This run uses the ASAP7 PDK with modified .lib files. The gates' delay, capacitance and power values were changed, so the results differ from those of the original ASAP7. The other PDK files (.lef, .gds, wire RC) are unchanged.

==> config.mk <==
export PLATFORM = asap7
export DESIGN_NAME = branch_unit
export DESIGN_NICKNAME = d
export VERILOG_FILES = /design/src/rtl/branch_unit_pkg.sv /design/src/rtl/branch_cmp.sv /design/src/rtl/branch_unit.sv
export SDC_FILE = /design/constraint.sdc
export NUM_CORES = 1
export LEC_CHECK = 0
export ABC_AREA = 1
export BC_NLDM_LIB_FILES = /design/modified/asap7sc7p5t_AO_RVT_FF_nldm_211120.lib /design/modified/asap7sc7p5t_INVBUF_RVT_FF_nldm_220122.lib /design/modified/asap7sc7p5t_OA_RVT_FF_nldm_211120.lib /design/modified/asap7sc7p5t_SIMPLE_RVT_FF_nldm_211120.lib /design/modified/asap7sc7p5t_SEQ_RVT_FF_nldm_220123.lib
export BUFFER_PORTS_ARGS = -buffer_cell BUFx2_ASAP7_75t_R
export CELL_PAD_IN_SITES_DETAIL_PLACEMENT = 0
export CELL_PAD_IN_SITES_GLOBAL_PLACEMENT = 1
export CORE_ASPECT_RATIO = 1.1
export CORE_MARGIN = 1
export CORE_UTILIZATION = 45
export CORNER = BC
export CTS_BUF_LIST = BUFx2_ASAP7_75t_R
export CTS_CLUSTER_SIZE = 25
export DETAILED_ROUTE_END_ITERATION = 8
export GPL_ROUTABILITY_DRIVEN = 0
export PLACE_DENSITY_LB_ADDON = 0.15
export SETUP_SLACK_MARGIN = 5.0
export SLEW_MARGIN = 20
export SYNTH_ARGS = -nofsm -noshare
export SYNTH_HDL_FRONTEND = slang
export SYNTH_SLANG_ARGS = --single-unit
==> constraint.sdc <==
# times in ps, capacitances in fF
create_clock -name clk -period 394 [get_ports clk]
set_clock_uncertainty 15 [all_clocks]
set_input_delay 39.4 -clock clk [delete_from_list [all_inputs] [get_ports clk]]
set_output_delay 39.4 -clock clk [all_outputs]
set_load 2 [all_outputs]
==> src/rtl/branch_unit_pkg.sv <==
// Shared types for the execute-stage branch unit: operation codes, FSM
// encodings and a small alignment helper.
package branch_unit_pkg;

   localparam int OP_WIDTH       = 4;
   localparam int BR_STATE_WIDTH = 1;

   typedef logic [31:0]         word_t;
   typedef logic [OP_WIDTH-1:0] oper_t;

   localparam oper_t OP_BEQ  = 4'd1;
   localparam oper_t OP_BNE  = 4'd2;
   localparam oper_t OP_BLT  = 4'd3;
   localparam oper_t OP_BGE  = 4'd4;
   localparam oper_t OP_BLTU = 4'd5;
   localparam oper_t OP_BGEU = 4'd6;

   typedef enum logic [BR_STATE_WIDTH-1:0] {
      BR_IDLE = 1'b0,
      BR_PEND = 1'b1
   } br_state_e;

   function automatic logic is_word_aligned(input logic [1:0] addr_lsb);
      return (addr_lsb == 2'b00);
   endfunction

endpackage

==> src/rtl/branch_cmp.sv <==
// Branch condition evaluator: decodes the B-type op and compares the operands.
module branch_cmp
   import branch_unit_pkg::*;
(
   input  oper_t op,
   input  word_t rs1,
   input  word_t rs2,
   output logic  is_branch,
   output logic  taken
);

   // Condition decode; unknown ops are treated as non-branches.
   always_comb begin
      is_branch = 1'b1;
      taken     = 1'b0;
      case (op)
         OP_BEQ:  taken = (rs1 == rs2);
         OP_BNE:  taken = (rs1 != rs2);
         OP_BLT:  taken = ($signed(rs1) <  $signed(rs2));
         OP_BGE:  taken = ($signed(rs1) >= $signed(rs2));
         OP_BLTU: taken = (rs1 <  rs2);
         OP_BGEU: taken = (rs1 >= rs2);
         default: begin
            is_branch = 1'b0;
            taken     = 1'b0;
         end
      endcase
   end

endmodule

==> src/rtl/branch_unit.sv <==
// Execute-stage branch resolution with a registered redirect handshake to fetch.
// Optional dynamic-prediction support is enabled by defining BRANCH_PREDICT_EN.
module branch_unit
   import branch_unit_pkg::*;
(
   input  logic  clk,
   input  logic  rst_n,
   input  logic  valid_i,
   input  oper_t op_i,
   input  word_t pc_i,
   input  word_t imm_i,
   input  word_t rs1_data_i,
   input  word_t rs2_data_i,
`ifdef BRANCH_PREDICT_EN
   input  logic  pred_taken_i,
`endif
   output logic  redirect_valid_o,
   output word_t redirect_pc_o,
   input  logic  redirect_ready_i,
   output logic  flush_o,
   output logic  misalign_o,
   output logic  stall_o
);

   br_state_e state_r;
   br_state_e state_next_s;
   logic      is_branch_s;
   logic      taken_s;
   logic      sample_s;
   logic      need_s;
   logic      aligned_s;
   logic      go_s;
   logic      misalign_s;
   word_t     target_s;
   word_t     chosen_s;
   logic      redirect_valid_r;
   word_t     redirect_pc_r;
   logic      flush_r;
   logic      misalign_r;

   branch_cmp u_cmp (
      .op        (op_i),
      .rs1       (rs1_data_i),
      .rs2       (rs2_data_i),
      .is_branch (is_branch_s),
      .taken     (taken_s)
   );

   // The immediate is in halfword units; the shift drops its top bit on purpose.
   assign target_s = pc_i + (imm_i << 5'd1);

`ifdef BRANCH_PREDICT_EN
   word_t fall_s;
   assign fall_s = pc_i + 32'd4;

   // Redirect only on misprediction, to whichever path was actually taken.
   always_comb begin
      need_s   = (taken_s != pred_taken_i);
      chosen_s = taken_s ? target_s : fall_s;
   end
`else
   // Static not-taken: every taken branch redirects to its target.
   always_comb begin
      need_s   = taken_s;
      chosen_s = target_s;
   end
`endif

   assign stall_o    = (state_r == BR_PEND);
   assign sample_s   = valid_i && !stall_o && is_branch_s;
   assign aligned_s  = is_word_aligned(chosen_s[1:0]);
   assign go_s       = sample_s && need_s && aligned_s;
   assign misalign_s = sample_s && need_s && !aligned_s;

   // Next-state: leave IDLE on an aligned redirect, leave PEND on acceptance.
   always_comb begin
      state_next_s = state_r;
      case (state_r)
         BR_IDLE: begin
            if (go_s) state_next_s = BR_PEND;
            else      state_next_s = BR_IDLE;
         end
         BR_PEND: begin
            if (redirect_ready_i) state_next_s = BR_IDLE;
            else                  state_next_s = BR_PEND;
         end
         default: state_next_s = BR_IDLE;
      endcase
   end

   // State register.
   always_ff @(posedge clk or negedge rst_n) begin
      if (!rst_n) state_r <= BR_IDLE;
      else        state_r <= state_next_s;
   end

   // Output registers; the redirect PC is held untouched while pending.
   always_ff @(posedge clk or negedge rst_n) begin
      if (!rst_n) begin
         redirect_valid_r <= 1'b0;
         redirect_pc_r    <= 32'd0;
         flush_r          <= 1'b0;
         misalign_r       <= 1'b0;
      end else begin
         redirect_valid_r <= (state_next_s == BR_PEND);
         flush_r          <= go_s;
         misalign_r       <= misalign_s;
         if (go_s) redirect_pc_r <= chosen_s;
         else      redirect_pc_r <= redirect_pc_r;
      end
   end

   assign redirect_valid_o = redirect_valid_r;
   assign redirect_pc_o    = redirect_pc_r;
   assign flush_o          = flush_r;
   assign misalign_o       = misalign_r;

endmodule

==> asap7_excerpts/config.mk <==
# Excerpt of asap7/config.mk
# The design's config.mk overrides what is set with ?=.
export DONT_USE_CELLS          = *x1p*_ASAP7* *xp*_ASAP7*
export DONT_USE_CELLS          += SDF* ICG*
export MIN_ROUTING_LAYER       ?= M2
export MIN_CLK_ROUTING_LAYER   ?= M4
export MAX_ROUTING_LAYER       ?= M7
==> asap7_excerpts/tech.lef <==
# Excerpt of asap7/lef/asap7_tech_1x_201209.lef
LAYER M2
  TYPE ROUTING ;
  DIRECTION HORIZONTAL ;
  WIDTH 0.018 ;
  PITCH 0.045 0.036 ;
END M2
LAYER M3
  TYPE ROUTING ;
  DIRECTION VERTICAL ;
  PITCH 0.036 ;
  WIDTH 0.018 ;
END M3
LAYER M4
  TYPE ROUTING ;
  DIRECTION HORIZONTAL ;
  PITCH 0.048 ;
  WIDTH 0.024 ;
END M4
LAYER M5
  TYPE ROUTING ;
  DIRECTION VERTICAL ;
  PITCH 0.048 ;
  WIDTH 0.024 ;
END M5
LAYER M6
  TYPE ROUTING ;
  DIRECTION HORIZONTAL ;
  PITCH 0.064 ;
  WIDTH 0.032 ;
END M6
LAYER M7
  TYPE ROUTING ;
  DIRECTION VERTICAL ;
  PITCH 0.064 ;
  WIDTH 0.032 ;
  TYPE ROUTING ;
  DIRECTION VERTICAL ;
END M7
# Excerpt of asap7/lef/asap7sc7p5t_28_R_1x_220121a.lef
SITE asap7sc7p5t
  CLASS CORE ;
  SIZE 0.054 BY 0.270 ;
END asap7sc7p5t
==> asap7_excerpts/setRC.tcl <==
# Excerpt of asap7/setRC.tcl
# Resistance in kohm and capacitance in fF, per um of wire. Final timing uses extracted values instead.
set_layer_rc -layer M2 -resistance 4.62311E-02 -capacitance 1.84542E-01
set_layer_rc -layer M3 -resistance 3.63251E-02 -capacitance 1.53955E-01
set_layer_rc -layer M4 -resistance 2.03083E-02 -capacitance 1.89434E-01
set_layer_rc -layer M5 -resistance 1.93005E-02 -capacitance 1.71593E-01
set_layer_rc -layer M6 -resistance 1.18619E-02 -capacitance 1.76146E-01
set_layer_rc -layer M7 -resistance 1.25311E-02 -capacitance 1.47030E-01
set_wire_rc -signal -resistance 3.23151E-02 -capacitance 1.73323E-01
set_wire_rc -clock -resistance 5.13971E-02 -capacitance 1.44549E-01
==> asap7_excerpts/modified/cells.lib <==
/* modified .lib (not the original values) */
/* Excerpt of the modified library that the flow read. Cells: for some kinds of gate, the type with
   the most instances after synthesis of the first run. It also covers part of the worst setup path
   after layout of the first run. Delay tables are given for some arcs of that path, cut to the rows
   and columns near its slews and loads. Where several tables fit an arc's edges, the slowest sets
   its delay; tables that set no delay on this path are left out. Further tables are examples, with
   their first few index points only. All files have the units and conditions of the first.
   Everything else is left out. */
/* /design/modified/asap7sc7p5t_AO_RVT_FF_nldm_211120.lib (modified) */
library (asap7sc7p5t_AO_RVT_FF_nldm_211120) {
  delay_model : table_lookup;
  capacitive_load_unit (1,ff);
  leakage_power_unit : "1pW";
  time_unit : "1ps";
  voltage_unit : "1V";
  input_threshold_pct_fall : 50;
  input_threshold_pct_rise : 50;
  nom_voltage : 0.77;
  output_threshold_pct_fall : 50;
  output_threshold_pct_rise : 50;
  slew_lower_threshold_pct_fall : 10;
  slew_lower_threshold_pct_rise : 10;
  slew_upper_threshold_pct_fall : 90;
  slew_upper_threshold_pct_rise : 90;
  lu_table_template (delay_template_7x7_x1) {
    variable_1 : input_net_transition;
    variable_2 : total_output_net_capacitance;
  }
  cell (AOI21x1_ASAP7_75t_R) {
    area : 0.11664;
    leakage_power () {
      value : 53.3231;
    }
    pin (Y) {
      direction : output;
      function : "(!A1 * !B) + (!A2 * !B)";
      timing () {
        related_pin : "A2";
        timing_sense : negative_unate;
        timing_type : combinational;
        cell_fall (delay_template_7x7_x1) {
          index_1 ("5, 10, 20");
          index_2 ("0.36, 0.72");
          values ( \
            "3.54255, 4.04898", \
            "4.08058, 4.64252", \
            "4.87672, 5.53219" \
          );
        }
      }
    }
    pin (A1) {
      direction : input;
      capacitance : 1.14061;
    }
    pin (A2) {
      direction : input;
      capacitance : 1.00259;
    }
    pin (B) {
      direction : input;
      capacitance : 1.14229;
    }
  }
}
/* /design/modified/asap7sc7p5t_INVBUF_RVT_FF_nldm_220122.lib (modified) */
library (asap7sc7p5t_INVBUF_RVT_FF_nldm_211120) {
  lu_table_template (delay_template_7x7_x1) {
    variable_1 : input_net_transition;
    variable_2 : total_output_net_capacitance;
  }
  cell (BUFx2_ASAP7_75t_R) {
    area : 0.0729;
    pin (Y) {
      direction : output;
      function : "A";
      timing () {
        related_pin : "A";
        timing_sense : positive_unate;
        timing_type : combinational;
        cell_rise (delay_template_7x7_x1) {
          index_1 ("5, 10");
          index_2 ("1.44, 2.88");
          values ( \
            "7.95646, 9.3904", \
            "8.9125, 10.3428" \
          );
        }
      }
    }
    pin (A) {
      direction : input;
      capacitance : 0.467404;
    }
  }
  cell (BUFx3_ASAP7_75t_R) {
    area : 0.08748;
    leakage_power () {
      value : 108.286;
    }
    pin (Y) {
      direction : output;
      function : "A";
    }
    pin (A) {
      direction : input;
      capacitance : 0.561746;
    }
  }
  cell (INVx1_ASAP7_75t_R) {
    area : 0.04374;
    leakage_power () {
      value : 19.5697;
    }
    pin (Y) {
      direction : output;
      function : "!A";
      timing () {
        related_pin : "A";
        timing_sense : negative_unate;
        timing_type : combinational;
        cell_fall (delay_template_7x7_x1) {
          index_1 ("5, 10");
          index_2 ("0.72, 1.44, 2.88");
          values ( \
            "3.56711, 4.84788, 7.39431", \
            "4.49193, 6.0319, 8.64097" \
          );
        }
      }
    }
    pin (A) {
      direction : input;
      capacitance : 0.574321;
    }
  }
}
/* /design/modified/asap7sc7p5t_OA_RVT_FF_nldm_211120.lib (modified) */
library (asap7sc7p5t_OA_RVT_FF_nldm_211120) {
  lu_table_template (delay_template_7x7_x1) {
    variable_1 : input_net_transition;
    variable_2 : total_output_net_capacitance;
  }
  cell (OAI21x1_ASAP7_75t_R) {
    area : 0.11664;
    leakage_power () {
      value : 78.7542;
    }
    pin (Y) {
      direction : output;
      function : "(!A1 * !A2) + (!B)";
      timing () {
        related_pin : "A1";
        timing_sense : negative_unate;
        timing_type : combinational;
        cell_rise (delay_template_7x7_x1) {
          index_1 ("5, 10");
          index_2 ("0.72, 1.44");
          values ( \
            "5.79432, 7.25043", \
            "6.93844, 8.3717" \
          );
        }
      }
    }
    pin (A1) {
      direction : input;
      capacitance : 0.842663;
    }
    pin (A2) {
      direction : input;
      capacitance : 0.733666;
    }
    pin (B) {
      direction : input;
      capacitance : 0.937645;
    }
  }
}
/* /design/modified/asap7sc7p5t_SIMPLE_RVT_FF_nldm_211120.lib (modified) */
library (asap7sc7p5t_SIMPLE_RVT_FF_nldm_250407) {
  lu_table_template (delay_template_7x7) {
    variable_1 : input_net_transition;
    variable_2 : total_output_net_capacitance;
  }
  power_lut_template (power_template_7x7) {
    variable_1 : input_transition_time;
    variable_2 : total_output_net_capacitance;
  }
  cell (AND2x2_ASAP7_75t_R) {
    area : 0.08748;
    cell_leakage_power : 62.1449;
    leakage_power () {
      value : 62.1449;
    }
    pin (Y) {
      direction : output;
      function : "(A * B)";
      timing () {
        related_pin : "A";
        timing_sense : positive_unate;
        timing_type : combinational;
        cell_rise (delay_template_7x7) {
          index_1 ("5, 10, 20");
          index_2 ("1.44, 2.88");
          values ( \
            "13.3404, 15.6247", \
            "14.2309, 16.513", \
            "15.82, 18.1142" \
          );
        }
      }
    }
    pin (A) {
      direction : input;
      capacitance : 0.458077;
    }
    pin (B) {
      direction : input;
      capacitance : 0.467379;
    }
  }
  cell (MAJx2_ASAP7_75t_R) {
    area : 0.13122;
    cell_leakage_power : 116.497;
    leakage_power () {
      value : 116.497;
    }
    pin (Y) {
      direction : output;
      function : "(A * B) + (A * C) + (B * C)";
      timing () {
        related_pin : "A";
        timing_sense : positive_unate;
        timing_type : combinational;
        cell_rise (delay_template_7x7) {
          index_1 ("5, 10, 20");
          index_2 ("1.44, 2.88, 5.76");
          values ( \
            "14.2339, 16.4361, 20.2034", \
            "15.471, 17.6698, 21.4279", \
            "17.9182, 20.1104, 23.8598" \
          );
        }
      }
    }
    pin (A) {
      direction : input;
      capacitance : 0.468663;
    }
    pin (B) {
      direction : input;
      capacitance : 0.887997;
    }
    pin (C) {
      direction : input;
      capacitance : 0.764713;
    }
  }
  cell (NAND2x1_ASAP7_75t_R) {
    area : 0.08748;
    cell_leakage_power : 37.2416;
    leakage_power () {
      value : 37.2416;
    }
    pin (Y) {
      direction : output;
      function : "(!A) + (!B)";
      internal_power () {
        related_pin : "B";
        rise_power (power_template_7x7) {
          index_1 ("5, 10, 20");
          index_2 ("0.72, 1.44, 2.88");
          values ( \
            "0.160575, 0.17556, 0.189272", \
            "0.146454, 0.159455, 0.174578", \
            "0.141462, 0.14924, 0.159674" \
          );
        }
      }
    }
    pin (A) {
      direction : input;
      capacitance : 0.960292;
    }
    pin (B) {
      direction : input;
      capacitance : 0.961689;
    }
  }
  cell (NAND2x2_ASAP7_75t_R) {
    area : 0.1458;
    pin (Y) {
      direction : output;
      function : "(!A) + (!B)";
      timing () {
        related_pin : "B";
        timing_sense : negative_unate;
        timing_type : combinational;
        cell_rise (delay_template_7x7) {
          index_1 ("40, 80");
          index_2 ("1.44, 2.88, 5.76");
          values ( \
            "8.35183, 10.6039, 14.2279", \
            "11.412, 14.3829, 19.1414" \
          );
        }
      }
    }
    pin (A) {
      direction : input;
      capacitance : 1.86819;
    }
    pin (B) {
      direction : input;
      capacitance : 1.97737;
    }
  }
  cell (NOR2x1_ASAP7_75t_R) {
    area : 0.08748;
    cell_leakage_power : 21.1015;
    leakage_power () {
      value : 21.1015;
    }
    pin (Y) {
      direction : output;
      function : "(!A * !B)";
      timing () {
        related_pin : "A";
        timing_sense : negative_unate;
        timing_type : combinational;
        cell_rise (delay_template_7x7) {
          index_1 ("5, 10, 20");
          index_2 ("0.72, 1.44, 2.88");
          values ( \
            "7.89409, 10.0919, 14.3906", \
            "9.31204, 11.58, 15.9002", \
            "11.1388, 13.8429, 18.6433" \
          );
        }
      }
    }
    pin (A) {
      direction : input;
      capacitance : 0.969602;
    }
    pin (B) {
      direction : input;
      capacitance : 0.982729;
    }
  }
  cell (OR2x2_ASAP7_75t_R) {
    area : 0.08748;
    cell_leakage_power : 91.8471;
    leakage_power () {
      value : 91.8471;
    }
    pin (Y) {
      direction : output;
      function : "(A) + (B)";
      timing () {
        related_pin : "B";
        timing_sense : positive_unate;
        timing_type : combinational;
        cell_fall (delay_template_7x7) {
          index_1 ("5, 10");
          index_2 ("1.44, 2.88");
          values ( \
            "11.3575, 13.0706", \
            "12.401, 14.1171" \
          );
        }
      }
    }
    pin (A) {
      direction : input;
      capacitance : 0.407624;
    }
    pin (B) {
      direction : input;
      capacitance : 0.40615;
    }
  }
  cell (TIEHIx1_ASAP7_75t_R) {
    area : 0.04374;
    cell_leakage_power : 0.406478;
    leakage_power () {
      value : 0.406478;
    }
    pin (H) {
      direction : output;
      function : "1";
    }
  }
  cell (XNOR2x1_ASAP7_75t_R) {
    area : 0.17496;
    pin (Y) {
      direction : output;
      function : "(A * B) + (!A * !B)";
      timing () {
        related_pin : "B";
        timing_sense : positive_unate;
        timing_type : combinational;
        when : "A";
        cell_rise (delay_template_7x7) {
          index_1 ("5, 10");
          index_2 ("2.88, 5.76");
          values ( \
            "12.2095, 15.071", \
            "12.829, 15.7026" \
          );
        }
      }
    }
    pin (A) {
      direction : input;
      capacitance : 1.54672;
    }
    pin (B) {
      direction : input;
      capacitance : 1.5633;
    }
  }
  cell (XOR2x2_ASAP7_75t_R) {
    area : 0.16038;
    cell_leakage_power : 85.1688;
    leakage_power () {
      value : 85.1688;
    }
    pin (Y) {
      direction : output;
      function : "(A * !B) + (!A * B)";
      internal_power () {
        related_pin : "B";
        rise_power (power_template_7x7) {
          index_1 ("5, 10, 20");
          index_2 ("1.44, 2.88");
          values ( \
            "1.12892, 1.14071", \
            "1.11823, 1.13241", \
            "1.11218, 1.12547" \
          );
        }
      }
    }
    pin (A) {
      direction : input;
      capacitance : 0.91616;
    }
    pin (B) {
      direction : input;
      capacitance : 0.995201;
    }
  }
}
/* /design/modified/asap7sc7p5t_SEQ_RVT_FF_nldm_220123.lib (modified) */
library (asap7sc7p5t_SEQ_RVT_FF_nldm_220123) {
  lu_table_template (delay_template_7x7) {
    variable_1 : input_net_transition;
    variable_2 : total_output_net_capacitance;
  }
  power_lut_template (passive_power_template_7x1) {
    variable_1 : input_transition_time;
  }
  cell (DFFASRHQNx1_ASAP7_75t_R) {
    area : 0.37908;
    leakage_power () {
      value : 144.91;
    }
    pin (QN) {
      direction : output;
      function : "IQN";
      timing () {
        related_pin : "CLK";
        timing_sense : non_unate;
        timing_type : rising_edge;
        cell_rise (delay_template_7x7) {
          index_1 ("5, 10");
          index_2 ("0.72, 1.44, 2.88");
          values ( \
            "22.5358, 24.6902, 28.2463", \
            "23.46, 25.6206, 29.1784" \
          );
        }
      }
    }
    pin (CLK) {
      direction : input;
      capacitance : 0.377364;
      internal_power () {
        when : "(!D * !RESETN * !SETN * !QN)";
        rise_power (passive_power_template_7x1) {
          index_1 ("5, 10, 20");
          values ( \
            "0.24084, 0.237355, 0.23398" \
          );
        }
      }
    }
    pin (D) {
      direction : input;
      capacitance : 0.467572;
    }
    pin (RESETN) {
      direction : input;
      capacitance : 0.602182;
    }
    pin (SETN) {
      direction : input;
      capacitance : 0.873345;
    }
    ff (IQN,IQNN) {
      clear : "!SETN";
      clocked_on : "CLK";
      next_state : "!D";
      preset : "!RESETN";
    }
  }
}
The following results are with the modified .lib, not the original.
Word-level counts from Yosys, hierarchy flattened
Index checks and enable logic that the tools add are counted.
- register bits: 35
- mux-type cells: 5
- reductions and logical operators: 9
- $lt $le $gt $ge: 4
- bitwise operators: 1
- eq/ne operators: 8
- add/subtract/negate cells: 1
- operators by type and width (operator ; number):
    32-bit greater-or-equal comparator ; 2
    32-bit less-than comparator ; 2
    32-bit adder ; 1
    32-bit equality test ; 1
    32-bit inequality test ; 1
    4-bit by 3-bit equality test with 1-bit output, second input constant ; 3
    4-bit by 2-bit equality test with 1-bit output, second input constant ; 2
    1-bit one-hot mux with 6 select lines ; 1
    6-bit OR reduction ; 1
    1-bit logical AND ; 5
    4-bit by 1-bit equality test with 1-bit output, second input constant ; 1
    1-bit two-way mux ; 3
    1-bit zero test ; 2
    2-bit zero test ; 1
    1-bit one-hot mux with 2 select lines ; 1
    1-bit inverter ; 1

Longest topological paths before layout
Gate-level depths: netlist of the first run.
- word-level depth: 8
- mapped depth: 17
- gate-level depth less buffers: 16

Cells and area by module
From an unflattened synthesis of the first run, not the netlist that was laid out.
- cell total of the unflattened synthesis: 927
- area, all modules: 96.811 sq um
- modules (own cells, without submodules) (module ; instances ; seq. area each (sq um) ; cells each ; area each (sq um)):
    branch_unit ; 1 ; 13.268 ; 589 ; 65.872
    branch_cmp ; 1 ; 0.000 ; 338 ; 30.939

Least setup slack after synthesis of the first run
No wires, ideal clock.
- path type: input -> register
- from: in rs2_data_i[12]
- to: reg redirect_pc_r[27] (netlist: redirect_pc_o[27])
- arrival: 154.2 ps
- setup time: 8.9 ps
- path buffers: 1
- stages: 13
- slack: 215.9 ps
- path through: XNOR2x2 -> NAND2x1 -> OR2x2 -> OR2x2 -> OR2x2 -> OAI21x1 -> OAI21x1 -> INVx1 -> AOI21x1 -> AOI21x1 -> BUFx3 -> AOI21x1 -> AOI21x1
- longest elaborated chain between the ends: 4
- elaborated cells between the ends (all ways): 9
- classes of those cells: order compare (4); eq/ne (2); mux (1); reduce/logical (2)
- RTL lines (what ; line ; source):
    start: declaration ; branch_unit.sv:13 ; input word_t rs2_data_i,
    32-bit greater-or-equal comparator, or another cell as far along ; branch_cmp.sv:22 ; OP_BGEU: taken = (rs1 >= rs2);
    1-bit one-hot mux with 6 select lines (*) ; branch_cmp.sv:16 ; case (op)
    1-bit logical AND (*) (2 in series) ; branch_unit.sv:72 ; assign go_s = sample_s && need_s && aligned_s;
    end signal: assignment ; branch_unit.sv:108 ; if (go_s) redirect_pc_r <= chosen_s;
    end signal: assignment ; branch_unit.sv:109 ; else redirect_pc_r <= redirect_pc_r;
    end: declaration ; branch_unit.sv:37 ; word_t redirect_pc_r;
Every way passes the cells marked *; elsewhere a longest branch is shown, timed or not.
A chain may end at the register's enable or synchronous reset.

Final worst setup path of the first run
- from: in rs1_data_i[19]
- to: reg redirect_pc_r[8] (netlist: redirect_pc_o[8])
- longest elaborated chain between the ends: 4
- elaborated cells between the ends (all ways): 9
- classes of those cells: order compare (4); eq/ne (2); mux (1); reduce/logical (2)
- RTL lines (what ; line ; source):
    start: declaration ; branch_unit.sv:12 ; input word_t rs1_data_i,
    32-bit greater-or-equal comparator, or another cell as far along ; branch_cmp.sv:22 ;
    1-bit one-hot mux with 6 select lines (*) ; branch_cmp.sv:16 ;
    1-bit logical AND (*) (2 in series) ; branch_unit.sv:72 ;
Marked as above.

The excerpt's cells in the synthesized netlist of the first run
- cells by type (library cell ; number ; area (sq um)):
    INVx1 ; 165 ; 7.217
    NAND2x1 ; 136 ; 11.897
    AOI21x1 ; 68 ; 7.932
    OAI21x1 ; 68 ; 7.932
    XOR2x2 ; 52 ; 8.340
    DFFASRHQNx1 ; 35 ; 13.268
    NOR2x1 ; 26 ; 2.274
    OR2x2 ; 21 ; 1.837
    XNOR2x1 ; 19 ; 3.324
    AND2x2 ; 5 ; 0.437
    BUFx3 ; 5 ; 0.437
    BUFx2 ; 5 ; 0.364
    MAJx2 ; 4 ; 0.525
    NAND2x2 ; 2 ; 0.292
    TIEHIx1 ; 1 ; 0.044
    types not in the excerpt (14) ; 105 ; 13.632
    total ; 717 ; 79.753

Slew, load and delay along the final worst setup path of the first run
With extracted wires. A load is pins plus wire; the timer also models wire resistance, so a delay can differ from the table's value at that load.
- path type: input -> register
- input arrival: 39.4 ps
- arcs (library cell ; arc ; edge in and out ; wire delay to the input (ps) ; slew at the input (ps) ; load capacitance (fF) ; arc delay (ps) ; output arrival (ps)):
    BUFx2 ; A->Y ; rise->rise ; 0.0 ; 0.1 ; 2.68 ; 8.2 ; 47.6
    XNOR2x1 ; B->Y ; rise->rise ; 0.1 ; 7.0 ; 4.73 ; 14.0 ; 61.8
    NAND2x1 ; A->Y ; rise->fall ; 0.5 ; 22.4 ; 0.51 ; 4.5 ; 66.8
    OR2x2 ; B->Y ; fall->fall ; 0.0 ; 4.5 ; 1.58 ; 11.4 ; 78.2
    OR2x2 ; A->Y ; fall->fall ; 0.1 ; 5.9 ; 1.17 ; 11.4 ; 89.8
    INVx2 ; A->Y ; fall->rise ; 0.1 ; 5.1 ; 2.04 ; 4.3 ; 94.1
    NAND2x2 ; B->Y ; rise->fall ; 0.2 ; 5.9 ; 4.29 ; 4.8 ; 99.1
    INVx2 ; A->Y ; fall->rise ; 1.1 ; 9.2 ; 2.30 ; 5.5 ; 105.6
    NAND2x1 ; A->Y ; rise->fall ; 0.2 ; 7.2 ; 0.90 ; 4.0 ; 109.8
    OAI21x1 ; A1->Y ; fall->rise ; 0.1 ; 5.2 ; 0.60 ; 5.6 ; 115.5
    INVx1 ; A->Y ; rise->fall ; 0.0 ; 7.2 ; 1.21 ; 4.9 ; 120.4
    AOI21x1 ; B->Y ; fall->rise ; 0.1 ; 6.2 ; 1.23 ; 6.2 ; 126.6
    AOI21x1 ; A2->Y ; rise->fall ; 0.1 ; 8.4 ; 0.67 ; 4.4 ; 131.1
    BUFx3 ; A->Y ; fall->fall ; 0.1 ; 5.5 ; 44.33 ; 20.8 ; 152.0
    NAND2x2 ; B->Y ; fall->rise ; 2.3 ; 55.7 ; 2.27 ; 11.0 ; 165.2
    INVx2 ; A->Y ; rise->fall ; 0.2 ; 12.4 ; 30.66 ; 28.5 ; 193.9
    OAI21x1 ; A2->Y ; fall->rise ; 3.9 ; 65.8 ; 0.71 ; 12.0 ; 209.8
- arrival: 209.9 ps
- required time: 390.7 ps
- slack: 180.9 ps

The following results are with the modified .lib, not the original.
==> insert_results.sql, run 1 <==
INSERT INTO impl_metrics (metric_group, metric, value, unit) VALUES
('timing', 'setup_viol', '0', ''),
('route', 'drc', '0', ''),
('cts', 'clk_pin_slew_worst_paths', '12', 'ps'),
('final_layout', 'mostFrequentLayoutCells', '176 x BUFx2, 167 x INVx1, 136 x NAND2x1, 68 x AOI21x1, 68 x OAI21x1', ''),
('floorplanning', 'fp.dieW', '14.7', 'µm'),
('pwr', 'share_seq_of_total_power', '0.264', ''),
('pwr', 'combinationalPowerShare', '0.647', ''),
('grt', 'total_grt_overflow', '0', ''),
('setup_path', 'worstPathMaxFanout', '33', ''),
('status', 'status', 'finished, final reports clean', ''),
('cts', 'clockBufferDepth', '2', ''),
('grt', 'wire_length_of_the_first_global_routing_pass', '2.53', 'mm'),
('timing', 'worst_slew_pin_slew', '77.1', 'ps'),
('cts', 'cts_root_buf', 'BUFx2', ''),
('timing', 'timing.final.crit_share', '0.541', ''),
('cts', 'insertion_delay', '21', 'ps'),
('floorplanning', 'std_cell_rows', '51', ''),
('pwr', 'p_int', '0.378', 'mW'),
('setup_path', 'critical_path_required', '391', 'ps'),
('final_layout', 'most_frequent_standard_cell_in_the_layout_excluding_fill_and_tap_cells', 'BUFx2', ''),
('pwr', 'max-vdd-ir-drop', '1.51', 'mV'),
('synth', 'synth_top_cell_by_area', 'DFFASRHQNx1', ''),
('synth', 'register_area_share_after_synthesis', '0.166', ''),
('pwr', 'p_leak', '36.6', 'nW'),
('final_layout', 'share_of_layout_cells_above_drive_strength_1', '0.324', ''),
('timing', 'timing_max_transition_violations_final', '0', ''),
('synth', 'synthesis.instances', '717', ''),
('synth', 'async_reset_ff_frac', '1.00', ''),
('timing', 'setup_tns', '0', 'ps'),
('route', 'detail_route.wl_per_cell', '1.47', 'µm'),
('route', 'drt_first_pass_iters', '3', ''),
('setup_path', 'critical_path_data_arrival_time', '210', 'ps'),
('synth', 'synth_seq_cells', '35', ''),
('pwr', 'power_frac_clock', '0.089', ''),
('setup_path', 'max_incr_delay_on_cp', '28', 'ps'),
('grt', 'track_usage', '0.0792', ''),
('timing', 'clock.fmax', '4690', 'MHz'),
('min_path', 'worst_hold_path_type', 'reg -> reg', ''),
('flow_run', 'cap_viol_max_count', '0', ''),
('route', 'detail_route.vias_per_cell', '5.77', ''),
('timing', 'rsz0062_at_grt', 'false', ''),
('cts', 'cts-buffers-inserted', '5', ''),
('floorplanning', 'io_pins', '172', ''),
('final_layout', 'n_antenna_cell', '0', ''),
('final_layout', 'nets', '1056', ''),
('synth', 'number_of_distinct_library_cells_after_synthesis', '29', ''),
('floorplanning', 'chipHeight', '16.0', 'µm'),
('route', 'wl', '1.50', 'mm'),
('pwr', 'net-switching-power', '0.299', 'mW'),
('floorplanning', 'coreArea', '174', 'µm²'),
('timing', 'hold_viol_final', '0', ''),
('synth', 'synth.top_cell.area_share', '0.166', ''),
('route', 'dr_total_vias', '5901', ''),
('synth', 'synth.cell_area', '79.8', 'µm²'),
('floorplanning', 'initial_standard_cell_utilization_of_the_core', '0.458', ''),
('cts', 'post-cts-setup-buffers', '0', ''),
('synth', 'average_footprint_of_a_synthesized_cell', '0.111', 'µm²'),
('setup_path', 'path_cells', 'BUFx2 -> XNOR2x1 -> NAND2x1 -> OR2x2 -> OR2x2 -> INVx2 -> NAND2x2 -> INVx2 -> NAND2x1 -> OAI21x1 -> INVx1 -> AOI21x1 -> AOI21x1 -> BUFx3 -> NAND2x2 -> INVx2 -> OAI21x1', ''),
('route', 'drt_iter0_drc', '73', ''),
('grt', 'largest_net_degree_at_the_start_of_global_routing', '36', ''),
('pwr', 'cellPowerDensity', '7030', 'mW/mm²'),
('timing', 'period_minus_slack', '213', 'ps'),
('placed_design', 'io_buffers', '170', ''),
('setup_path', 'cp-end-kind', 'flip-flop', ''),
('cts', 'cts_hold_buf', '0', ''),
('final_layout', 'final_cells', '1022', ''),
('synth', 'synth-main-ff-cell', 'DFFASRHQNx1', ''),
('timing', 'slew_headroom', '0.759', ''),
('pwr', 'power_switching_share', '0.442', ''),
('synth', 'synth_top_cells_by_area', 'DFFASRHQNx1 17%, NAND2x1 15%, XOR2x2 10%', ''),
('setup_path', 'critical_path.most_common_cell', 'INVx2', '');
==> power groups by stage <==
stage	Combinational [mW]	Sequential (mW)	Clock (mW)
6_report	0.438	0.179	0.0600
5_1_grt	0.463	0.183	0.0643
4_1_cts	0.445	0.180	0.0606
3_5_place_dp	0.444	0.181	0
3_3_place_gp	0.441	0.181	0
2_1_floorplan	0.302	0.176	0
==> per-stage QoR <==
step	hold WS, ps	utilization	total power, mW	setup slack, ps	cell area [µm²]
after floorplan	6.29	-	0.478	216	81.2
after global placement	7.15	0.551	0.622	156	95.8
after detailed placement	7.08	0.551	0.626	156	95.8
after CTS	7.35	0.554	0.685	178	96.4
after global routing	7.92	0.554	0.711	170	96.4
final	7.07	0.554	0.677	181	96.4
==> synth_stat cells (5+ instances only) <==
| cell type | count |
|---|---|
| AO21x1 | 21 |
| INVx1 | 165 |
| BUFx2 | 5 |
| NAND3x1 | 35 |
| XOR2x2 | 52 |
| AND2x2 | 5 |
| NOR2x1 | 26 |
| OR4x1 | 5 |
| BUFx3 | 5 |
| XNOR2x2 | 16 |
| INVx2 | 5 |
| AOI21x1 | 68 |
| OR2x2 | 21 |
| DFFASRHQNx1 | 35 |
| OA21x2 | 13 |
| NAND2x1 | 136 |
| OAI21x1 | 68 |
| XNOR2x1 | 19 |
==> critical path: cells and delay by family <==
kind | cells | cell delay [ps]
buf+inv | 6 | 72
simple gates | 6 | 47
compound gates | 4 | 28
xor+xnor | 1 | 14
==> area by class of cell <==
class,count,area [µm²]
multi-input combinational,500,58.0
clock buffer,6,0.437
fill,1023,77.6
inverter,170,7.51
clock inverter,2,0.0875
timing repair buffer,172,12.6
sequential,35,13.3
tap,102,2.97
tie,35,1.53
==> metal layers <==
layer / vias to the layer above / wire length [µm] / GRT usage
M1: 2534 / - / -
M3: 239 / 746 / 0.167
M5: 0 / 114 / 0.0382
M2: 3030 / 515 / 0.155
M6: 0 / 0 / 0
M4: 98 / 122 / 0.0239
M7: - / 0 / 0
==> kinds of logic (layout without fill, tap and decap cells) <==
family | count (synthesis) | after routing | share of synthesized area
other | 1 | 35 | 0.000548
xor gates and xnor gates | 87 | 87 | 0.178
DFF | 35 | 35 | 0.166
and+or+nand+nor | 232 | 232 | 0.290
AOI/OAI and AO/OA | 176 | 176 | 0.250
adders and majority gates | 5 | 5 | 0.00914
buffers and inverters | 181 | 350 | 0.106
==> path summary, 6_finish.rpt <==
check / start / end / slack (ps) / cells after the start
min in group asynchronous: rst_n / flush_o / 11 / 1
setup / recovery: rs1_data_i[19] / redirect_pc_o[8] / 181 / 17
hold reg to reg: redirect_pc_o[21] / redirect_pc_o[21] / 7 / 1
hold / removal: redirect_pc_o[21] / redirect_pc_o[21] / 7 / 1
setup reg to reg: stall_o / redirect_pc_o[8] / 240 / 8
max in group asynchronous: rst_n / redirect_pc_o[14] / 337 / 1
==> state kept, by name, summed over array words and instances (netlist names) <==
name	cells
redirect_pc_o	32
misalign_o	1
stall_o	1
flush_o	1
Power figures use the tool's default switching activity.
==> inputs of run 2 (changes only) <==
--- a/config.mk
+++ b/config.mk
@@ -12,7 +12,7 @@
 export CELL_PAD_IN_SITES_GLOBAL_PLACEMENT = 1
 export CORE_ASPECT_RATIO = 1.1
 export CORE_MARGIN = 1
-export CORE_UTILIZATION = 45
+export CORE_UTILIZATION = 38
 export CORNER = BC
 export CTS_BUF_LIST = BUFx2_ASAP7_75t_R
 export CTS_CLUSTER_SIZE = 25
==> constraint.sdc (replaced) <==
# times in ps, capacitances in fF
create_clock -name clk -period 190 [get_ports clk]
set_clock_uncertainty 15 [all_clocks]
set_input_delay 19 -clock clk [delete_from_list [all_inputs] [get_ports clk]]
set_output_delay 19 -clock clk [all_outputs]
set_load 2 [all_outputs]
The following results are with the modified .lib, not the original.
==> run 2 against run 1 <==
Net effect: wire length rose by 1.4%; sequential share of layout area fell by 0.14 points; design area rose by 1.1%; first-iteration DRC count fell by 36%; critical path type unchanged; core utilization fell by 7.8 points; combinational power rose by 110%; worst setup slack got worse by 150 ps; global-route usage fell by 0.89 points; sequential power rose by 110%; register-to-register slack got worse by 170 ps; clock-buffer cell count fell by 1; sequential cell count did not move.
==> insert_results.sql, run 2 (synthesized netlist as in run 1, its figures left out) <==
INSERT INTO impl_metrics (metric_group, metric, value, unit) VALUES
('setup_path', 'critical_path_data_arrival_time', '153', 'ps'),
('setup_path', 'max_incr_delay_on_cp', '13', 'ps'),
('cts', 'post-cts-setup-buffers', '0', ''),
('timing', 'timing.final.crit_share', '0.823', ''),
('cts', 'cts-buffers-inserted', '5', ''),
('route', 'drt_first_pass_iters', '3', ''),
('placed_design', 'hpwl', '1.38', 'mm'),
('pwr', 'p_leak', '37.2', 'nW'),
('cts', 'cts_tree', 'done', ''),
('setup_path', 'worst_path_dominant_cell_family', 'simple AND/OR/NAND/NOR gates', ''),
('route', 'wl', '1.52', 'mm'),
('grt', 'wire_length_of_the_first_global_routing_pass', '2.56', 'mm'),
('final_layout', 'most_frequent_standard_cell_in_the_layout_excluding_fill_and_tap_cells', 'BUFx2', ''),
('floorplanning', 'io_pins', '172', ''),
('placed_design', 'io_buffers', '170', ''),
('timing', 'slew_headroom', '0.778', ''),
('final_layout', 'nets', '1064', ''),
('grt', 'largest_net_degree_at_the_start_of_global_routing', '34', ''),
('placed_design', 'placedInstanceArea', '96.4', 'µm²'),
('final_layout', 'share_of_layout_cells_above_drive_strength_1', '0.332', ''),
('status', 'status', 'finished, final reports clean', ''),
('floorplanning', 'std_cell_rows', '55', ''),
('cts', 'post_cts_resized', '0', ''),
('route', 'dr_total_vias', '5810', ''),
('setup_path', 'crit_slowest_cell', 'BUFx6f', ''),
('min_path', 'worst_hold_path_type', 'in -> reg', ''),
('setup_path', 'worstPathMaxFanout', '19', ''),
('grt', 'total_grt_overflow', '0', ''),
('timing', 'setup_viol', '0', ''),
('pwr', 'max-vdd-ir-drop', '2.78', 'mV'),
('floorplanning', 'chipHeight', '17.2', 'µm'),
('timing', 'rsz0062_at_grt', 'false', ''),
('grt', 'track_usage', '0.0703', ''),
('floorplanning', 'coreArea', '204', 'µm²'),
('final_layout', 'final_cells', '1038', ''),
('route', 'routedLengthm2', '536', 'µm'),
('setup_path', 'cp_num_buf_inv', '5', ''),
('final_layout', 'n_antenna_cell', '0', ''),
('timing', 'clock.fmax', '6390', 'MHz'),
('floorplanning', 'initial_standard_cell_utilization_of_the_core', '0.390', ''),
('timing', 'hold_viol_final', '0', ''),
('floorplanning', 'die_area', '272', 'µm²'),
('final_layout', 'final_util', '0.476', ''),
('pwr', 'finalPower', '1.41', 'mW'),
('cts', 'cts_hold_buf', '4', ''),
('setup_path', 'critPathKind', 'in -> reg', ''),
('pwr', 'cellPowerDensity', '14500', 'mW/mm²'),
('placed_design', 'dp.cells', '1025', ''),
('grt', 'grt_pass1_vias', '5975', ''),
('timing', 'timing_max_transition_violations_final', '0', ''),
('final_layout', 'layout-area-overhead-vs-synth', '22.1', '%'),
('final_layout', 'finalInstanceArea', '97.4', 'µm²'),
('final_layout', 'mostFrequentLayoutCells', '180 x BUFx2, 165 x INVx1, 136 x NAND2x1, 68 x AOI21x1, 68 x OAI21x1', ''),
('cts', 'cts_root_buf', 'BUFx2', ''),
('floorplanning', 'fp.dieW', '15.8', 'µm'),
('route', 'detail_route.wl_per_cell', '1.46', 'µm'),
('cts', 'clk_pin_slew_worst_paths', '14', 'ps'),
('route', 'number_of_antenna_violating_nets_in_the_routed_design', '0', ''),
('final_layout', 'largest_reg_flops', '32', ''),
('route', 'detail_route.vias_per_cell', '5.60', ''),
('cts', 'clockBufferDepth', '2', ''),
('timing', 'setup_tns', '0', 'ps'),
('route', 'drt_iter0_drc', '47', ''),
('setup_path', 'cp-start-kind', 'input port', ''),
('cts', 'h_tree_level_count', '2', ''),
('cts', 'insertion_delay', '22', 'ps'),
('route', 'drc', '0', ''),
('cts', 'cts_num_sinks', '35', ''),
('setup_path', 'critical_path_required', '187', 'ps'),
('flow_run', 'cap_viol_max_count', '0', ''),
('route', 'dr_wl_m3', '743', 'µm'),
('setup_path', 'path_cells', 'BUFx2 -> XNOR2x1 -> NAND2x1 -> INVx2 -> NAND3x1 -> NOR2x2 -> NAND2x2 -> INVx2 -> NAND2x1 -> OAI21x1 -> INVx1 -> AOI21x1 -> AOI21x1 -> BUFx6f -> AOI21x1 -> AOI21x1', ''),
('setup_path', 'cp-end-kind', 'flip-flop', ''),
('timing', 'period_minus_slack', '156', 'ps'),
('timing', 'worst_slew_pin_slew', '71.2', 'ps'),
('route', 'wl_m4', '115', 'µm'),
('setup_path', 'critical_path.most_common_cell', 'AOI21x1', '');
run 2: worst paths after layout:
check	start	to	slack, ps	depth (start not counted)
min in group asynchronous	rst_n	redirect_pc_o[24]	2	3
setup / recovery	rs1_data_i[26]	redirect_pc_o[30]	34	16
max in group asynchronous	rst_n	flush_o	133	4
hold reg to reg	redirect_pc_o[25]	redirect_pc_o[25]	7	1
hold / removal	pc_i[0]	misalign_o	1	3
setup reg to reg	stall_o	redirect_pc_o[20]	75	8
run 2: power breakdown:
group          switching, mW  total [mW]  leakage [nW]  internal (mW)
clock                 0.0809       0.127         0.259         0.0460
sequential            0.0670       0.375          3.11          0.308
combinational          0.481       0.912          33.8          0.431
total                  0.629        1.41          37.2          0.784
run 2: per-stage QoR:
stage | setup slack [ps] | hold slack (ps)
2_1_floorplan | 32.3 | -6.31
3_3_place_gp | 13.3 | 7.10
3_5_place_dp | 12.3 | 7.22
4_1_cts | 34.8 | 0.557
5_1_grt | 27.7 | 0.485
6_report | 33.6 | 1.23
run 2: layout make-up:
cell class,instances,area [µm²]
Sequential cell,35,13.3
Tie cell,35,1.53
Clock inverter,3,0.204
Tap cell,110,3.21
Fill cell,1296,107
Timing Repair Buffer,180,13.3
Clock buffer,5,0.365
Multi-Input combinational cell,500,58.0
Inverter,170,7.51
run 2: layer usage:
metal  global-route usage  part of all wire  up-vias
M4                 0.0155             0.076      103
M6                      0                 0        0
M2                  0.142              0.35     2944
M3                  0.147              0.49      215
M1                      -                 -     2548
M7                      0                 0        -
M5                 0.0374             0.082        0
run 2: worst reg2reg max path, stage delays in order (launching register included):
cell and delay (ps):
DFFASRHQNx1 30, NAND2x1 7, INVx1 4, OAI21x1 4, AOI21x1 8, NAND2x2 7, INVx2 4, BUFx3 14
OAI21x1 12
==> inputs of run 3 (changes only) <==
--- a/config.mk
+++ b/config.mk
@@ -12,7 +12,7 @@
 export CELL_PAD_IN_SITES_GLOBAL_PLACEMENT = 1
 export CORE_ASPECT_RATIO = 1.1
 export CORE_MARGIN = 1
-export CORE_UTILIZATION = 38
+export CORE_UTILIZATION = 42
 export CORNER = BC
 export CTS_BUF_LIST = BUFx2_ASAP7_75t_R
 export CTS_CLUSTER_SIZE = 25
==> constraint.sdc (replaced) <==
# times in ps, capacitances in fF
create_clock -name clk -period 144 [get_ports clk]
set_clock_uncertainty 15 [all_clocks]
set_input_delay 14.4 -clock clk [delete_from_list [all_inputs] [get_ports clk]]
set_output_delay 14.4 -clock clk [all_outputs]
set_load 2 [all_outputs]
The following results are with the modified .lib, not the original.
==> run 3 against run 2 <==
Net effect: the run now ends with negative setup slack unresolved; design area is 17% higher; worst setup slack worse by 35 ps; worst hold slack worse by 0.14 ps; via count increased by 14%; critical endpoint is now redirect_pc_o[11].
==> insert_results.sql, run 3 (synthesized netlist as in run 1, its figures left out) <==
INSERT INTO impl_metrics (metric_group, metric, value, unit) VALUES
('status', 'status', 'complete, but fails checks', ''),
('status', 'violations', 'negative setup slack', ''),
('timing', 'setup_viol', '10', ''),
('route', 'number_of_antenna_violating_nets_in_the_routed_design', '0', ''),
('timing', 'worst_slew_pin_slew', '76.3', 'ps'),
('timing', 'setup_tns', '-7.60', 'ps'),
('cts', 'clk_pin_slew_worst_paths', '11', 'ps'),
('timing', 'hold_viol_final', '0', ''),
('setup_path', 'critPathKind', 'in -> reg', ''),
('final_layout', 'share_of_layout_cells_above_drive_strength_1', '0.431', ''),
('route', 'detail_route.vias_per_cell', '5.62', ''),
('setup_path', 'worstPathMaxFanout', '6', ''),
('setup_path', 'crit_slowest_cell', 'XNOR2x2', ''),
('route', 'dr.max_layer_used', 'M5', ''),
('cts', 'insertion_delay', '21', 'ps'),
('timing', 'slew_headroom', '0.762', ''),
('setup_path', 'cp-end-kind', 'flip-flop', ''),
('floorplanning', 'die_area', '249', 'µm²'),
('cts', 'cts-buffers-inserted', '5', ''),
('timing', 'timing_max_transition_violations_final', '0', ''),
('timing', 'timing.final.crit_share', '1.01', ''),
('route', 'dr_total_vias', '6625', ''),
('placed_design', 'hpwl', '1.52', 'mm'),
('cts', 'cts_root_buf', 'BUFx2', ''),
('grt', 'grt_pass1_vias', '7050', ''),
('cts', 'clockBufferDepth', '2', ''),
('final_layout', 'final_util', '0.607', ''),
('route', 'drt_iter0_drc', '64', ''),
('pwr', 'max-vdd-ir-drop', '3.86', 'mV'),
('final_layout', 'nets', '1209', ''),
('pwr', 'p_leak', '49.3', 'nW'),
('grt', 'total_grt_overflow', '0', ''),
('setup_path', 'critical_path_data_arrival_time', '143', 'ps'),
('timing', 'rsz0062_at_grt', 'true', ''),
('setup_path', 'max_incr_delay_on_cp', '14', 'ps'),
('route', 'wl_m4', '112', 'µm'),
('placed_design', 'dp_slack', '-23.2', 'ps'),
('floorplanning', 'std_cell_rows', '53', ''),
('timing', 'period_minus_slack', '145', 'ps'),
('setup_path', 'cp_num_buf_inv', '4', ''),
('timing', 'clock.fmax', '6890', 'MHz'),
('grt', 'largest_net_degree_at_the_start_of_global_routing', '36', ''),
('setup_path', 'critical_path_required', '141', 'ps'),
('flow_run', 'cap_viol_max_count', '0', ''),
('setup_path', 'cp-start-kind', 'input port', ''),
('final_layout', 'layout-area-overhead-vs-synth', '42.3', '%'),
('final_layout', 'mostFrequentLayoutCells', '165 x INVx1, 155 x BUFx3, 148 x BUFx2, 136 x NAND2x1', ''),
('floorplanning', 'coreArea', '187', 'µm²'),
('setup_path', 'worst_path_dominant_cell_family', 'simple AND/OR/NAND/NOR gates', ''),
('final_layout', 'most_frequent_standard_cell_in_the_layout_excluding_fill_and_tap_cells', 'INVx1', ''),
('floorplanning', 'initial_standard_cell_utilization_of_the_core', '0.426', ''),
('cts', 'cts_num_sinks', '35', ''),
('route', 'dr_wl_m3', '908', 'µm'),
('floorplanning', 'chipHeight', '16.5', 'µm'),
('final_layout', 'n_antenna_cell', '0', ''),
('cts', 'cts_tree', 'done', ''),
('grt', 'wire_length_of_the_first_global_routing_pass', '2.84', 'mm'),
('setup_path', 'path_cells', 'BUFx3 -> XNOR2x2 -> NAND2x1 -> OR2x2 -> OR2x2 -> OR2x2 -> OAI21x1 -> OAI21x1 -> INVx1 -> AOI21x1 -> AOI21x1 -> BUFx3 -> BUFx12f -> NAND3x1 -> OAI21x1', ''),
('pwr', 'cellPowerDensity', '18500', 'mW/mm²'),
('route', 'routedLengthm2', '581', 'µm'),
('grt', 'track_usage', '0.0852', ''),
('pwr', 'finalPower', '2.10', 'mW'),
('route', 'drt_first_pass_iters', '4', ''),
('floorplanning', 'io_pins', '172', ''),
('final_layout', 'largest_reg_flops', '32', ''),
('route', 'wl', '1.70', 'mm'),
('placed_design', 'io_buffers', '170', ''),
('min_path', 'worst_hold_path_type', 'in -> async', ''),
('timing', 'fin_ws', '-1.08', 'ps'),
('cts', 'h_tree_level_count', '2', ''),
('route', 'detail_route.wl_per_cell', '1.44', 'µm'),
('floorplanning', 'fp.dieW', '15.1', 'µm'),
('route', 'drc', '0', '');
## run 3: layout make-up
class                   instances  area [µm²]
repair buffers                325        28.4
clock buffers                   6       0.437
flip-flops and latches         35        13.3
inverters                     170        7.57
fillers                      1111        73.5
well taps                     106        3.09
clock inverters                 2      0.0875
multi-input cells             500        59.1
tie cells                      35        1.53
## run 3: metal layers
layer  vias to the layer above  GRT usage
M1                        2836          -
M2                        3443      0.167
M3                         247      0.199
M4                          99     0.0169
M5                           0     0.0274
M6                           0          0
M7                           -          0
## run 3: per-stage QoR
step | hold slack [ps] | instance area, µm² | std cells
4_1_cts | 1.80 | 111 | 1174
6_report | 1.09 | 113 | 1179
3_5_place_dp | 7.28 | 108 | 1153
3_3_place_gp | 7.09 | 108 | 1153
5_1_grt | 1.39 | 113 | 1179
2_1_floorplan | -10.9 | 81.3 | 751
## run 3: final timing paths
kind                            depth (start not counted)                end               from  slack, ps
max in group asynchronous                               3   redirect_pc_o[3]              rst_n        100
worst min register to register                          1  redirect_pc_o[24]  redirect_pc_o[24]          7
worst max-delay path                                   15  redirect_pc_o[11]      rs2_data_i[8]         -1
min in group clk                                        4  redirect_pc_o[31]           pc_i[31]          3
worst min-delay path                                    3            flush_o              rst_n          1
worst max register to register                          8  redirect_pc_o[23]            stall_o         30
## run 3: tightest hold or removal path, stage by stage
cell and delay (ps):
BUFx2 6, BUFx2 7, BUFx2 22
## run 3: timing repair
action / 4_1_cts / 5_1_grt
setup buffers: 6 / 4
pin swaps: 3 / 42
gates cloned: 2 / 2
hold buffers: 5 / 0
gates resized for setup: 47 / 42
setup endpoints to repair: 32 / 35
endpoints found under the hold margin: 37 / 0
## run 3: power breakdown
part           internal (mW)  switching (mW)
clock network         0.0652          0.0960
registers              0.407          0.0936
logic                  0.748           0.686
